### config.mk
export PLATFORM = asap7
export DESIGN_NAME = pe_row_drain_flat
export DESIGN_NICKNAME = d
export VERILOG_FILES = /design/src/rtl/pe_pkg.sv /design/src/rtl/pe_row_drain_if.sv /design/src/rtl/pe_drain_buf.sv /design/src/rtl/pe_row_drain.sv /design/src/flat_wrapper.sv
export SDC_FILE = /design/constraint.sdc
export NUM_CORES = 1
export LEC_CHECK = 0
export BUFFER_PORTS_ARGS = -buffer_cell BUFx2_ASAP7_75t_R
export CAP_MARGIN = 20
export CORE_MARGIN = 2
export CORE_UTILIZATION = 47
export CORNER = TC
export DETAILED_ROUTE_END_ITERATION = 8
export PLACE_DENSITY = 0.81
export SKIP_CTS_REPAIR_TIMING = 1
export SLEW_MARGIN = 20
export SYNTH_ARGS = -nofsm -noshare
export SYNTH_HDL_FRONTEND = slang
export SYNTH_SLANG_ARGS = --single-unit
### constraint.sdc
# times in ps, capacitances in fF
create_clock -name clk -period 290 [get_ports clk]
set_input_delay 14.5 -clock clk [delete_from_list [all_inputs] [get_ports clk]]
set_output_delay 14.5 -clock clk [all_outputs]
set_load 10 [all_outputs]
### src/rtl/pe_pkg.sv
// Shared types and constants for the PE row drain logic.
package pe_pkg;

    localparam int unsigned PE_DATA_W = 16;

    typedef enum logic [1:0] {
        IDLE  = 2'd0,
        DRAIN = 2'd1,
        FLUSH = 2'd2
    } pe_drain_state_t;

    // Index width for n entries, never narrower than one bit.
    function automatic int unsigned idx_w(input int unsigned n);
        return (n > 1) ? $clog2(n) : 1;
    endfunction

endpackage

### src/rtl/pe_row_drain_if.sv
// Valid/ready result stream from the row drain controller to the output writer.
interface pe_row_drain_if #(
    parameter int unsigned DATA_W = pe_pkg::PE_DATA_W,
    parameter int unsigned COL_W  = 2
) ();

    logic              valid;
    logic              ready;
    logic [DATA_W-1:0] data;
    logic [COL_W-1:0]  col;

    modport master (
        output valid,
        output data,
        output col,
        input  ready
    );

    modport slave (
        input  valid,
        input  data,
        input  col,
        output ready
    );

endinterface

### src/rtl/pe_drain_buf.sv
// Row result buffer: one write port, one write-through read port, async clear.
// Build with PE_DRAIN_RELU_EN defined to clamp negative captures to zero.
module pe_drain_buf
    import pe_pkg::*;
#(
    parameter int unsigned N_COLS = 4,
    parameter int unsigned DATA_W = PE_DATA_W,
    parameter int unsigned COL_W  = idx_w(N_COLS)
) (
    input  logic              clk,
    input  logic              rst_n,
    input  logic              wr_en,
    input  logic [COL_W-1:0]  wr_idx,
    input  logic [DATA_W-1:0] wr_data,
    input  logic [COL_W-1:0]  rd_idx,
    output logic [DATA_W-1:0] rd_data
);

    logic [DATA_W-1:0] mem_q [N_COLS];
    logic [DATA_W-1:0] wr_val;

    always_comb begin
`ifdef PE_DRAIN_RELU_EN
        wr_val = wr_data[DATA_W-1] ? '0 : wr_data;
`else
        wr_val = wr_data;
`endif
    end

    always_ff @(posedge clk or negedge rst_n) begin
        if (!rst_n) begin
            for (int i = 0; i < N_COLS; i++) begin
                mem_q[i] <= '0;
            end
        end else begin
            for (int i = 0; i < N_COLS; i++) begin
                if (wr_en && (wr_idx == COL_W'(i))) begin
                    mem_q[i] <= wr_val;
                end
            end
        end
    end

    // Forward a same-cycle write so the last column can be read as it lands.
    always_comb begin
        rd_data = '0;
        for (int i = 0; i < N_COLS; i++) begin
            if (rd_idx == COL_W'(i)) begin
                rd_data = mem_q[i];
            end
        end
        if (wr_en && (wr_idx == rd_idx)) begin
            rd_data = wr_val;
        end
    end

endmodule

### src/rtl/pe_row_drain.sv
// Drains one systolic row through the PE read chain, buffers it and streams it out.
// Optional build macro PE_DRAIN_RELU_EN clamps negative results to zero at capture.
module pe_row_drain
    import pe_pkg::*;
#(
    parameter int unsigned N_COLS = 4,
    parameter int unsigned DATA_W = PE_DATA_W
) (
    input  logic                  clk,
    input  logic                  rst_n,
    input  logic                  start,
    output logic                  pe_read,
    input  logic [DATA_W-1:0]     pe_l_d_i,
    output logic                  busy,
    output logic                  done,
    pe_row_drain_if.master        out
);

    localparam int unsigned COL_W = idx_w(N_COLS);
    localparam int unsigned CNT_W = COL_W + 1;
    localparam logic [CNT_W-1:0] CNT_LAST = CNT_W'(2 * N_COLS - 1);
    localparam logic [COL_W-1:0] COL_LAST = COL_W'(N_COLS - 1);

    pe_drain_state_t   state_q, state_d;
    logic [CNT_W-1:0]  c_q, c_d;
    logic [COL_W-1:0]  idx_q, idx_d;
    logic              pe_read_q, pe_read_d;
    logic              valid_q, valid_d;
    logic [DATA_W-1:0] data_q, data_d;
    logic              done_q, done_d;
    logic              busy_q, busy_d;

    logic              wr_en;
    logic [COL_W-1:0]  wr_idx;
    logic [COL_W-1:0]  rd_idx;
    logic [DATA_W-1:0] rd_data;
    logic              hs;

    // Odd cycles of the drain window carry column c/2.
    assign wr_en  = (state_q == DRAIN) && c_q[0];
    assign wr_idx = c_q[CNT_W-1:1];
    // Prefetch the word that becomes current after this edge.
    assign rd_idx = (state_q == FLUSH) ? idx_q + COL_W'(1) : '0;
    assign hs     = valid_q && out.ready;

    pe_drain_buf #(
        .N_COLS (N_COLS),
        .DATA_W (DATA_W),
        .COL_W  (COL_W)
    ) u_buf (
        .clk     (clk),
        .rst_n   (rst_n),
        .wr_en   (wr_en),
        .wr_idx  (wr_idx),
        .wr_data (pe_l_d_i),
        .rd_idx  (rd_idx),
        .rd_data (rd_data)
    );

    always_comb begin
        state_d   = state_q;
        c_d       = c_q;
        idx_d     = idx_q;
        pe_read_d = pe_read_q;
        valid_d   = valid_q;
        data_d    = data_q;
        done_d    = 1'b0;
        unique case (state_q)
            IDLE: begin
                c_d = '0;
                if (start) begin
                    state_d   = DRAIN;
                    pe_read_d = 1'b1;
                end
            end
            DRAIN: begin
                c_d = c_q + CNT_W'(1);
                if (c_q == CNT_LAST) begin
                    state_d   = FLUSH;
                    pe_read_d = 1'b0;
                    idx_d     = '0;
                    valid_d   = 1'b1;
                    data_d    = rd_data;
                end
            end
            FLUSH: begin
                if (hs) begin
                    if (idx_q == COL_LAST) begin
                        state_d = IDLE;
                        valid_d = 1'b0;
                        done_d  = 1'b1;
                    end else begin
                        idx_d  = idx_q + COL_W'(1);
                        data_d = rd_data;
                    end
                end
            end
            default: begin
                state_d = IDLE;
            end
        endcase
        busy_d = (state_d != IDLE);
    end

    always_ff @(posedge clk or negedge rst_n) begin
        if (!rst_n) begin
            state_q   <= IDLE;
            c_q       <= '0;
            idx_q     <= '0;
            pe_read_q <= 1'b0;
            valid_q   <= 1'b0;
            data_q    <= '0;
            done_q    <= 1'b0;
            busy_q    <= 1'b0;
        end else begin
            state_q   <= state_d;
            c_q       <= c_d;
            idx_q     <= idx_d;
            pe_read_q <= pe_read_d;
            valid_q   <= valid_d;
            data_q    <= data_d;
            done_q    <= done_d;
            busy_q    <= busy_d;
        end
    end

    assign pe_read   = pe_read_q;
    assign busy      = busy_q;
    assign done      = done_q;
    assign out.valid = valid_q;
    assign out.data  = data_q;
    assign out.col   = idx_q;

endmodule
### src/flat_wrapper.sv
// flat-port wrapper written by rule: the top's interface ports become plain ports
module pe_row_drain_flat import pe_pkg::*;
#(
    parameter int unsigned N_COLS = 4,
    parameter int unsigned DATA_W = PE_DATA_W
)
  (clk, rst_n, start, pe_read, pe_l_d_i, busy, done, out_valid, out_data, out_col, out_ready);
  pe_row_drain_if #(.DATA_W(DATA_W)) out_i ();
  input  logic clk;
  input  logic rst_n;
  input  logic start;
  output logic pe_read;
  input  logic [DATA_W-1:0] pe_l_d_i;
  output logic busy;
  output logic done;
  output wire logic [$bits(out_i.valid)-1:0] out_valid;
  output wire logic [$bits(out_i.data)-1:0] out_data;
  output wire logic [$bits(out_i.col)-1:0] out_col;
  input wire logic [$bits(out_i.ready)-1:0] out_ready;
  assign out_valid = out_i.valid;
  assign out_data = out_i.data;
  assign out_col = out_i.col;
  assign out_i.ready = out_ready;
  pe_row_drain #(.N_COLS(N_COLS), .DATA_W(DATA_W)) u_core (.clk(clk), .rst_n(rst_n), .start(start), .pe_read(pe_read), .pe_l_d_i(pe_l_d_i), .busy(busy), .done(done), .out(out_i));
endmodule
# == Word-level counts from Yosys, hierarchy flattened ==
# Cells that the tools add are included.
# W data, S select, Z words.
# word_totals
regBits,91
inputBits,20
# op_classes
addsub,2
n_eq_ne,16
n_mux,30
n_reduce_logical,16
# op_table
op,n
$mux W16,8
$pmux W16 S2,1
$mux W2,8
$eq A2 B2 Y1 const B,6
$mux W1,8
$ne A2 B2 Y1 const B,4
$reduce_and A4 Y1,2
$logic_and A1 B1 Y1,7
$eq A2 B1 Y1 const B,3
$logic_not A2 Y1,3
$pmux W2 S3,1
$pmux W3 S2,1
$reduce_bool A2 Y1,3
$pmux W1 S2,2
$pmux W2 S2,1
$add A3 B1 Y3 const B,1
$eq A3 B3 Y1 const B,1
$reduce_and A3 Y1,1
$add A2 B1 Y2 const B,1
$eq A2 B2 Y1,1
$ne A2 B1 Y1 const B,1

# == Logic depth before layout (Yosys ltp) ==
# Gate-level depths: netlist (run 1).
# logic_depth
word_depth,11
ltp_mapped,9

# == By module ==
# Synthesis (run 1) repeated with hierarchy kept, for this count alone.
# hier_totals
hier_cells,511
area_unflattened_um2,74.212
# modules_own_cells
mod,instances,cells_each,area_per_inst_um2
pe_drain_buf,1,382,54.325
pe_row_drain,1,129,19.887

# == Worst setup path after synthesis (run 1) ==
# Ideal clock, no wire load.
# synth_path
kind,register -> register
startpoint,"register u_core.idx_q[1], in the netlist u_core.out.col[1]"
endpoint,"register u_core.data_q[10], in the netlist u_core.out.data[10]"
arrival_time_ps,273.9
required_ps,267.3
path_slack_ps,-6.6
stages_incl_launch_ff,8
path_buffers,2
period_less_slack_ps,296.6
cell_sequence,DFFASRHQNx1 BUFx2 INVx1 OR3x1 BUFx2 OR2x2 OA221x2 OAI21x1
# synth_via
elab_chain_len,11
# synth_rtl
element,line,text
start: declaration,pe_row_drain.sv:26,"logic [COL_W-1:0] idx_q, idx_d;"
start signal: assignment,pe_row_drain.sv:118,idx_q <= idx_d;
$add A2 B1 Y2,pe_row_drain.sv:43,assign rd_idx = (state_q == FLUSH) ? idx_q + COL_W'(1) : '0;
$mux W2,pe_row_drain.sv:43,
$logic_not A2 Y1,pe_drain_buf.sv:48,if (rd_idx == COL_W'(i)) begin
$mux W16 (4 in a row),pe_drain_buf.sv:48,
$mux W16,pe_drain_buf.sv:52,if (wr_en && (wr_idx == rd_idx)) begin
$mux W16,pe_row_drain.sv:88,if (idx_q == COL_LAST) begin
$mux W16,pe_row_drain.sv:87,if (hs) begin
$pmux W16 S2,pe_row_drain.sv:68,unique case (state_q)
end signal: assignment,pe_row_drain.sv:121,data_q <= data_d;
end: declaration,pe_row_drain.sv:29,"logic [DATA_W-1:0] data_q, data_d;"
# Several ways; a longest one is shown, not always the timed one. The select of a mux whose other input is x is not followed.
# A chain may end at the register's enable or synchronous reset.

# == Worst setup path in the final report (run 1) ==
# layout_path
startpoint,register u_core.state_q[1]
endpoint,"register u_core.data_q[7], in the netlist u_core.out.data[7]"
# layout_via
elab_chain_len,11
# layout_rtl
element,line,text
start: declaration,pe_row_drain.sv:24,"pe_drain_state_t state_q, state_d;"
start signal: assignment,pe_row_drain.sv:116,state_q <= state_d;
$eq A2 B2 Y1,"pe_row_drain.sv:43, pe_row_drain.sv:68",
$mux W2,pe_row_drain.sv:43,
$logic_not A2 Y1,pe_drain_buf.sv:48,
$mux W16 (4 in a row),pe_drain_buf.sv:48,
$mux W16,pe_drain_buf.sv:52,
$mux W16,pe_row_drain.sv:88,
$mux W16,pe_row_drain.sv:87,
$pmux W16 S2,pe_row_drain.sv:68,
# Several ways; a longest one is shown, not always the timed one. The select of a mux whose other input is x is not followed.

==> run_results.csv, run 1 <==
group,metric,value,unit
detailed_routing,drt-total-wl,1.31,mm
pwr,p_per_area,25000,nW/um2
floorplanning,row_count,42,
floorplanning,die_w,15.8,um
detailed_routing,drt-wirelength-per-cell,1.93,um
grt,grt_max_degree,47,
setup_path,critPathRequiredTime,336,ps
floorplanning,start_util,49.1,%
min_path,min_path_type,"input port to register",
timing,tightest_slew,202,ps
detailed_routing,ant_nets,0,
clock_network,clockBufferDepth,2,
pwr,ir_drop,7.13,mV
grt,grt_use_total,6.20,%
yosys,ys.flop_type,"DFFASRHQNx1",
placement,dp_cells,623,
placement,portBuffers,41,
clock_network,cts.clk_slew.worst_paths,29,ps
pwr,finalPower,1.98,mW
detailed_routing,dr.pass1.iters,2,
yosys,netlist_area,65.0,um2
setup_path,r2r_cells,6,
grt,grt_remaining_overflow,0,
min_path,hold_depth,4,
job,max-cap-violations,0,
grt,grt_pass1_wl,1.99,mm
clock_network,cts_made_buffers,9,
clock_network,cts_root_buffer,"BUFx4",
yosys,syn_inst,410,
timing,fin_worst_skew,4.94,ps
placement,dpl.hpwl,889,um
setup_path,crit_path_start,"u_core.state_q[1]",
setup_path,critPathLaunchType,"register",
placement,gp_congestion,0.549,
yosys,ys_async_sr_fraction,100,%
yosys,synth_cell_types,28,
timing,fmax,3.51,GHz
cells_and_area,layout.cells.non_filler,679,
floorplanning,dieArea,248,um2
timing,slew_viol_final,0,
setup_path,reg2reg_slack,5,ps
yosys,ys_seq_elements,91,
run_status,status,"finished clean",
setup_path,crit_type,"register to register",
floorplanning,num_io_pins,42,
setup_path,crit_fanout,11,
setup_path,crit_path_end,"u_core.out.data[7]",
setup_path,r2r-end,"u_core.out.data[7]",
cells_and_area,postLayoutCellArea,79.0,um2
setup_path,r2r-start,"u_core.state_q[1]",
floorplanning,core,132,um2
cells_and_area,fin_nets,610,
cells_and_area,mostFrequentLayoutCells,"DFFASRHQNx1 (91), TIEHIx1 (91), BUFx2 (79), NAND2x1 (51), OA21x2 (49)",
placement,dpl_cell_area,74.3,um2
yosys,seq_area_frac_synth,53.1,%
cells_and_area,drive_above_1_share,40.7,%
timing,finalHoldViolations,0,
setup_path,endpoint_kind,"register",
yosys,avgSynthCellArea,0.158,um2
timing,slew_headroom,37.0,%
setup_path,crit_arrival,330,ps
timing,period_minus_slack,285,ps
detailed_routing,drc,0,
yosys,yosysWarnings,1,
cells_and_area,diodes,0,
detailed_routing,vias,4481,
detailed_routing,via_per_inst,6.60,
floorplanning,die_y,15.8,um
timing,setup_viol,0,
clock_network,clock-sinks,91,
pwr,cellLeakagePower,52.3,nW
clock_network,h-tree-depth,3,
grt,first_global_vias,3917,
timing,fin_setup_tns,0,ps
clock_network,worstSkewPairLatency,66,ps
cells_and_area,syn2layout_area_growth,21.5,%
clock_network,cts_tree,"done",
detailed_routing,drtIter0Drc,107,
timing,finalCritPeriodShare,98.2,%
timing,holdWs,3.78,ps
[cell type report]
class | instances | area (um2)
well taps | 84 | 2.45
fillers | 656 | 53.3
clock buffers | 11 | 1.20
repair buffers | 107 | 8.41
flip-flops and latches | 91 | 34.5
clock inverters | 5 | 0.437
tie cells | 91 | 3.98
multi-input cells | 259 | 26.6
inverters | 31 | 1.40
[kinds of logic (layout without fill, tap and decap cells)]
kind of cell | after synthesis | after routing | share of synthesized area, %
AOI/OAI and AO/OA | 125 | 125 | 22.5
other | 1 | 91 | 0.0673
DFF | 91 | 91 | 53.1
and+or+nand+nor | 134 | 134 | 18.4
buffers and inverters | 59 | 154 | 5.92
[cells in the mapped netlist (2+ instances only)]
master | n | area [um2]
DFFASRHQNx1 | 91 | 34.5
OA221x2 | 14 | 3.27
AND2x2 | 19 | 1.66
BUFx2 | 23 | 1.68
AO21x1 | 35 | 3.06
AO22x1 | 2 | 0.262
OA222x2 | 2 | 0.350
AO32x1 | 2 | 0.233
INVx1 | 30 | 1.31
OR2x2 | 31 | 2.71
OR4x1 | 5 | 0.510
OR5x1 | 2 | 0.233
OA21x2 | 49 | 5.00
NAND2x1 | 51 | 4.46
NOR2x1 | 19 | 1.66
OR3x1 | 4 | 0.350
BUFx6f | 3 | 0.437
OAI21x1 | 18 | 2.10
[sequential cells by signal (all words and copies together) (netlist names)]
name / cells
u_core.busy: 1
u_core.c_q: 3
u_core.done: 1
u_core.out.col: 2
u_core.out.data: 16
u_core.out.valid: 1
u_core.pe_read: 1
u_core.state_q: 2
u_core.u_buf.mem_q: 64
[routing by layer]
layer | global-route usage (%) | routed length, um | up-vias
M1 | - | - | 1633
M2 | 13.7 | 448 | 2519
M3 | 12.7 | 676 | 290
M4 | 1.51 | 135 | 39
M5 | 2.30 | 50 | 0
M6 | 0 | 0 | 0
M7 | 0 | 0 | -
[through the flow]
step | util [%] | worst slack, ps
2_1_floorplan | - | 8.29
3_3_place_gp | 56.2 | 15.0
3_5_place_dp | 56.2 | 10.5
4_1_cts | 57.4 | 4.79
5_1_grt | 59.7 | -2.90
6_report | 59.7 | 5.35
[worst min-delay path by stage]
stage                        endpoint  slack (ps)         start
2_1_floorplan             u_core.busy          -7         rst_n
3_3_place_gp   u_core.u_buf.mem_q[42]          41         rst_n
3_5_place_dp   u_core.u_buf.mem_q[58]          40         rst_n
4_1_cts        u_core.u_buf.mem_q[58]         -35         rst_n
5_1_grt        u_core.u_buf.mem_q[62]           1  pe_l_d_i[14]
6_report       u_core.u_buf.mem_q[60]           4  pe_l_d_i[12]
[power by group]
part / switching (mW) / internal (mW) / leakage (nW)
logic: 0.511 / 0.481 / 34.0
registers: 0.136 / 0.635 / 16.4
clock network: 0.130 / 0.0824 / 1.96
total: 0.777 / 1.20 / 52.3
[critical path, cell delays in order (launching register included)]
cell and delay [ps]:
DFFASRHQNx1 74, BUFx3 34, OR4x1 49, AND2x4 25, AO21x1 25, BUFx3 34
OAI21x1 21
(Power assumes the default switching activity.)
==> inputs of run 2 (changes only) <==
--- a/config.mk
+++ b/config.mk
@@ -5,13 +5,14 @@
 export SDC_FILE = /design/constraint.sdc
 export NUM_CORES = 1
 export LEC_CHECK = 0
+export ABC_AREA = 1
 export BUFFER_PORTS_ARGS = -buffer_cell BUFx2_ASAP7_75t_R
-export CAP_MARGIN = 20
+export CAP_MARGIN = 0
 export CORE_MARGIN = 2
 export CORE_UTILIZATION = 47
 export CORNER = TC
 export DETAILED_ROUTE_END_ITERATION = 8
-export PLACE_DENSITY = 0.81
+export PLACE_DENSITY = 0.8
 export SKIP_CTS_REPAIR_TIMING = 1
 export SLEW_MARGIN = 20
 export SYNTH_ARGS = -nofsm -noshare
==> run 2 against run 1 <==
Clock power is 3% higher. Die area up 5.2%. Sequential share of layout area decreased by 2.6 points. Critical path depth is 1 higher. Largest cell class unchanged. Synthesized cell count is 12% higher. Core utilization down 1.2 points. Sequential cell count did not move. Cell area increased by 6.4%. Global-route usage about the same. Sequential power down 7.1%. Non-clock buffer count up 6. Via count is 8.1% higher.
==> run_results.csv, run 2 <==
group,metric,value,unit
placement,dp_cells,668,
clock_network,clockBufferDepth,2,
setup_path,path_cells,"INVx2 -> NOR2x1 -> BUFx6f -> NAND3x2 -> OAI21x1 -> OAI21x1 -> AOI21x1",
timing,setup_viol,0,
detailed_routing,ant_nets,0,
min_path,min_path_type,"input port to register",
setup_path,critPathMostFrequentCell,"OAI21x1",
job,max-cap-violations,0,
yosys,ys_seq_elements,91,
placement,gp_congestion,0.570,
detailed_routing,drtIter0Drc,152,
timing,fmax,3.65,GHz
grt,grt_pass1_wl,2.16,mm
detailed_routing,dr.pass1.iters,4,
yosys,synthTopCellsByCount,"DFFASRHQNx1 (91), OAI21x1 (66), INVx1 (57)",
yosys,ys_async_sr_fraction,100,%
clock_network,cts.clk_slew.worst_paths,28,ps
timing,finalHoldViolations,0,
floorplanning,dieArea,261,um2
grt,first_global_vias,4168,
placement,portBuffers,41,
placement,dpl.hpwl,926,um
yosys,yosysTopAreaCellShare,49.6,%
floorplanning,die_y,16.2,um
clock_network,cts_tree,"done",
cells_and_area,syn2layout_area_growth,20.8,%
grt,grt_use_total,6.24,%
yosys,synth_top_area_cell,"DFFASRHQNx1",
cells_and_area,fin_nets,663,
setup_path,slowest_stage,"DFFASRHQNx1",
floorplanning,die_w,16.2,um
yosys,netlist_area,69.6,um2
cells_and_area,layout.cells.non_filler,736,
setup_path,crit_arrival,332,ps
timing,slew_viol_final,0,
detailed_routing,via_per_inst,6.58,
clock_network,cts_root_buffer,"BUFx4",
timing,fin_setup_tns,0,ps
yosys,yosysMostFrequentCell,"DFFASRHQNx1",
floorplanning,num_io_pins,42,
detailed_routing,drt-wirelength-per-cell,1.87,um
timing,period_minus_slack,274,ps
yosys,yosysWarnings,1,
pwr,ir_drop,5.09,mV
floorplanning,start_util,48.4,%
run_status,status,"finished clean",
yosys,synth_cell_types,26,
yosys,ys.flop_type,"DFFASRHQNx1",
cells_and_area,top_register,"u_core.u_buf.mem_q",
yosys,seq_area_frac_synth,49.6,%
grt,grt_max_degree,73,
timing,finalCritPeriodShare,94.5,%
setup_path,crit_type,"register to register",
cells_and_area,mostFrequentLayoutCells,"BUFx2 (91), DFFASRHQNx1 (91), TIEHIx1 (91), OAI21x1 (66), INVx1 (56)",
cells_and_area,largest_reg_flops,64,
setup_path,crit_fanout,16,
setup_path,critPathRequiredTime,348,ps
timing,fin_worst_skew,4.72,ps
detailed_routing,drc,0,
pwr,cellLeakagePower,54.5,nW
setup_path,critPathLaunchType,"register",
yosys,avgSynthCellArea,0.152,um2
setup_path,endpoint_kind,"register",
timing,tightest_slew,141,ps
detailed_routing,drt-total-wl,1.38,mm
pwr,p_per_area,21900,nW/um2
timing,slew_headroom,55.9,%
yosys,synthTopCellsByArea,"DFFASRHQNx1 (50%), OAI21x1 (11%), AO21x1 (6.7%), AOI21x1 (5.4%), NOR2x1 (4.5%)",
clock_network,h-tree-depth,3,
floorplanning,core,144,um2
floorplanning,row_count,44,
detailed_routing,vias,4846,
grt,grt_remaining_overflow,0,
cells_and_area,drive_above_1_share,25.0,%
clock_network,cts_made_buffers,9,
setup_path,cpPeakStageDelay,68,ps
cells_and_area,diodes,0,
yosys,syn_inst,459,
clock_network,worstSkewPairLatency,65,ps
clock_network,clock-sinks,91,
timing,grt_setup_unrepaired,"false",
-- run 2: through the flow --
stage / hold slack [ps] / cell area, um2 / power, mW / utilization (%) / setup slack [ps]
2_1_floorplan: -6.66 / 73.5 / 1.48 / - / 2.64
3_3_place_gp: 20.3 / 78.5 / 1.60 / 54.6 / 18.9
6_report: 2.28 / 84.0 / 1.84 / 58.5 / 16.0
4_1_cts: -54.7 / 80.2 / 1.83 / 55.8 / 11.9
5_1_grt: -0.463 / 84.0 / 1.91 / 58.5 / 6.76
3_5_place_dp: 21.2 / 78.5 / 1.62 / 54.6 / 13.3
-- run 2: final timing paths --
| path | startpoint | to | slack, ps | cells past startpoint |
|---|---|---|---|---|
| hold / removal | pe_l_d_i[0] | u_core.u_buf.mem_q[48] | 2 | 4 |
| hold reg to reg | u_core.out.valid | u_core.out.valid | 61 | 1 |
| setup / recovery | u_core.state_q[0] | u_core.out.data[12] | 16 | 7 |
| min in group asynchronous | rst_n | u_core.u_buf.mem_q[42] | 15 | 5 |
| max in group asynchronous | rst_n | u_core.u_buf.mem_q[1] | 230 | 5 |
| setup reg to reg | u_core.state_q[0] | u_core.out.data[12] | 16 | 7 |
-- run 2: cell type report --
cell class / instances / area, um2
clock inverters: 5 / 0.423
inverters: 60 / 2.70
repair buffers: 113 / 9.10
multi-input cells: 277 / 29.5
well taps: 88 / 2.57
clock buffers: 11 / 1.30
flip-flops and latches: 91 / 34.5
fillers: 682 / 59.7
tie cells: 91 / 3.98
-- run 2: layer usage --
metal	share of wire [%]	routed length (um)	GRT usage (%)
M6	0	0	0
M4	11	158	1.58
M7	0	0	0
M3	50	688	12.0
M5	2.7	37	1.95
M2	36	491	14.9
-- run 2: logic make-up (layout without fill, tap and decap cells) --
| group | count (synthesis) | after routing | synth area share [%] |
|---|---|---|---|
| buffers and inverters | 90 | 189 | 8.01 |
| flip-flops | 91 | 91 | 49.6 |
| other | 1 | 91 | 0.0629 |
| AND/OR/NAND/NOR | 107 | 107 | 16.3 |
| AO/OA/AOI/OAI | 170 | 170 | 26.0 |
-- run 2: critical path, delay by kind of cell (launching register included) --
family          cells  cell delay (ps)
simple gates        2               80
flops               1               68
compound gates      3               55
buf+inv             2               54
-- run 2: power by group --
group	internal, mW	switching (mW)	leakage, nW	total, mW
clock network	0.0902	0.128	2.11	0.219
registers	0.603	0.113	15.5	0.716
logic	0.344	0.561	36.9	0.906
total	1.04	0.803	54.5	1.84
==> inputs of run 3 (changes only) <==
--- a/config.mk
+++ b/config.mk
@@ -8,6 +8,7 @@
 export ABC_AREA = 1
 export BUFFER_PORTS_ARGS = -buffer_cell BUFx2_ASAP7_75t_R
 export CAP_MARGIN = 0
+export CORE_ASPECT_RATIO = 1.75
 export CORE_MARGIN = 2
 export CORE_UTILIZATION = 47
 export CORNER = TC
==> run 3 against run 2 <==
Clock power fell by 5%. First-iteration DRC count decreased by 34%. Die area is 1.5% higher. Cell area rose by 0.33%. Largest cell class unchanged. Largest power group unchanged.
==> run_results.csv, run 3 (synthesis results as in run 2) <==
group,metric,value,unit
run_status,status,"finished clean",
cells_and_area,drive_above_1_share,24.1,%
cells_and_area,fin_nets,655,
detailed_routing,drtIter0Drc,100,
min_path,min_path_type,"input port to register",
grt,grt_use_total,6.31,%
floorplanning,core,145,um2
grt,use_m2,13.2,%
cells_and_area,syn2layout_area_growth,21.2,%
placement,dpl.hpwl,995,um
setup_path,r2r_cells,8,
clock_network,h-tree-depth,3,
setup_path,critPathLaunchType,"register",
setup_path,r2r-start,"u_core.state_q[1]",
grt,first_global_vias,4223,
cells_and_area,mostFrequentLayoutCells,"DFFASRHQNx1 (91), TIEHIx1 (91), BUFx2 (84), OAI21x1 (66), INVx1 (56)",
timing,fmax,3.67,GHz
timing,fin_setup_tns,0,ps
clock_network,clock-sinks,91,
timing,setup_viol,0,
clock_network,cts_tree,"done",
timing,finalHoldViolations,0,
setup_path,endpoint_kind,"register",
placement,gp_congestion,0.583,
timing,slew_headroom,61.3,%
setup_path,critPathRequiredTime,354,ps
detailed_routing,ant_nets,0,
floorplanning,start_util,47.9,%
timing,fin_worst_skew,5.42,ps
setup_path,r2r-end,"u_core.u_buf.mem_q[41]",
floorplanning,die_y,20.1,um
clock_network,cts_made_buffers,9,
pwr,p_per_area,21700,nW/um2
timing,grt_setup_unrepaired,"false",
cells_and_area,diodes,0,
min_path,hold_path.startpoint,"start",
grt,grt-busiest-layer,"M3",
cells_and_area,largest_reg_flops,64,
floorplanning,row_count,59,
pwr,cellLeakagePower,54.1,nW
detailed_routing,vias,4753,
min_path,hold_depth,5,
detailed_routing,via_per_inst,6.27,
setup_path,crit_path_start,"u_core.state_q[1]",
clock_network,worstSkewPairLatency,67,ps
setup_path,reg2reg_slack,17,ps
grt,gr-usage-m4,1.39,%
min_path,whs_endpoint,"u_core.state_q[0]",
placement,portBuffers,41,
setup_path,crit_fanout,32,
timing,period_minus_slack,273,ps
placement,dpl_cell_area,79.5,um2
cells_and_area,fin_util,58.0,%
setup_path,slowest_stage,"DFFASRHQNx1",
clock_network,clockBufferDepth,2,
detailed_routing,drc,0,
job,max-cap-violations,0,
floorplanning,dieArea,265,um2
grt,grt_pass1_wl,2.21,mm
grt,grt_max_degree,70,
grt,grt_remaining_overflow,0,
cells_and_area,postLayoutCellArea,84.3,um2
pwr,ir_drop,5.55,mV
grt,grtUsagem3,13.7,%
setup_path,path_cells,"INVx2 -> NOR2x2 -> BUFx3 -> AND3x1 -> BUFx6f -> NOR2x1 -> AO21x1 -> BUFx2",
detailed_routing,drt-total-wl,1.39,mm
clock_network,cts.clk_slew.worst_paths,29,ps
timing,setup_ws,17.3,ps
setup_path,crit_arrival,337,ps
timing,tightest_slew,124,ps
timing,slew_viol_final,0,
cells_and_area,top_register,"u_core.u_buf.mem_q",
setup_path,cpPeakStageDelay,78,ps
floorplanning,num_io_pins,42,
floorplanning,die_w,13.2,um
setup_path,crit_type,"register to register",
detailed_routing,drt-wirelength-per-cell,1.83,um
clock_network,cts_root_buffer,"BUFx4",
placement,place_ws,24.0,ps
detailed_routing,dr.pass1.iters,2,
timing,finalCritPeriodShare,94.0,%
-- run 3: power breakdown --
part           leakage (nW)  switching (mW)  internal (mW)  total, mW
sequential             15.5           0.117          0.602      0.719
combinational          36.8           0.564          0.342      0.906
clock                  1.84           0.138         0.0686      0.207
total                  54.1           0.819           1.01       1.83
-- run 3: area by class of cell --
type,instances,area [um2]
repair buffers,105,8.66
clock inverters,7,0.642
well taps,118,3.44
multi-input cells,277,29.5
tie cells,91,3.98
inverters,60,2.70
fillers,765,61.1
clock buffers,9,0.919
flip-flops and latches,91,34.5
-- run 3: worst max path at each step --
stage / end / slack (ps) / cells past startpoint
2_1_floorplan: u_core.out.data[10] / 3 / 8
3_3_place_gp: u_core.out.data[9] / 26 / 7
3_5_place_dp: u_core.out.data[11] / 24 / 6
4_1_cts: u_core.out.data[11] / 21 / 6
5_1_grt: u_core.out.data[11] / 6 / 6
6_report: u_core.u_buf.mem_q[41] / 17 / 8
-- run 3: metal layers --
metal / wire length (um) / vias to the layer above
M1: - / 1763
M2: 457 / 2642
M3: 764 / 306
M4: 115 / 42
M5: 48 / 0
M6: 0 / 0
M7: 0 / -
-- run 3: stage by stage --
stage / hold slack [ps] / std cells / total power [mW]
2_1_floorplan: -6.66 / 549 / 1.48
3_3_place_gp: 23.4 / 698 / 1.61
3_5_place_dp: 23.7 / 698 / 1.63
4_1_cts: -52.3 / 714 / 1.82
5_1_grt: 0.193 / 758 / 1.89
6_report: 1.66 / 758 / 1.83
-- run 3: worst max-delay path: cells and delay by family (launching register included) --
kind	cells	cell delay, ps
buffers and inverters	4	101
AO/OA/AOI/OAI	1	23
AND/OR/NAND/NOR	3	60
flip-flops	1	78
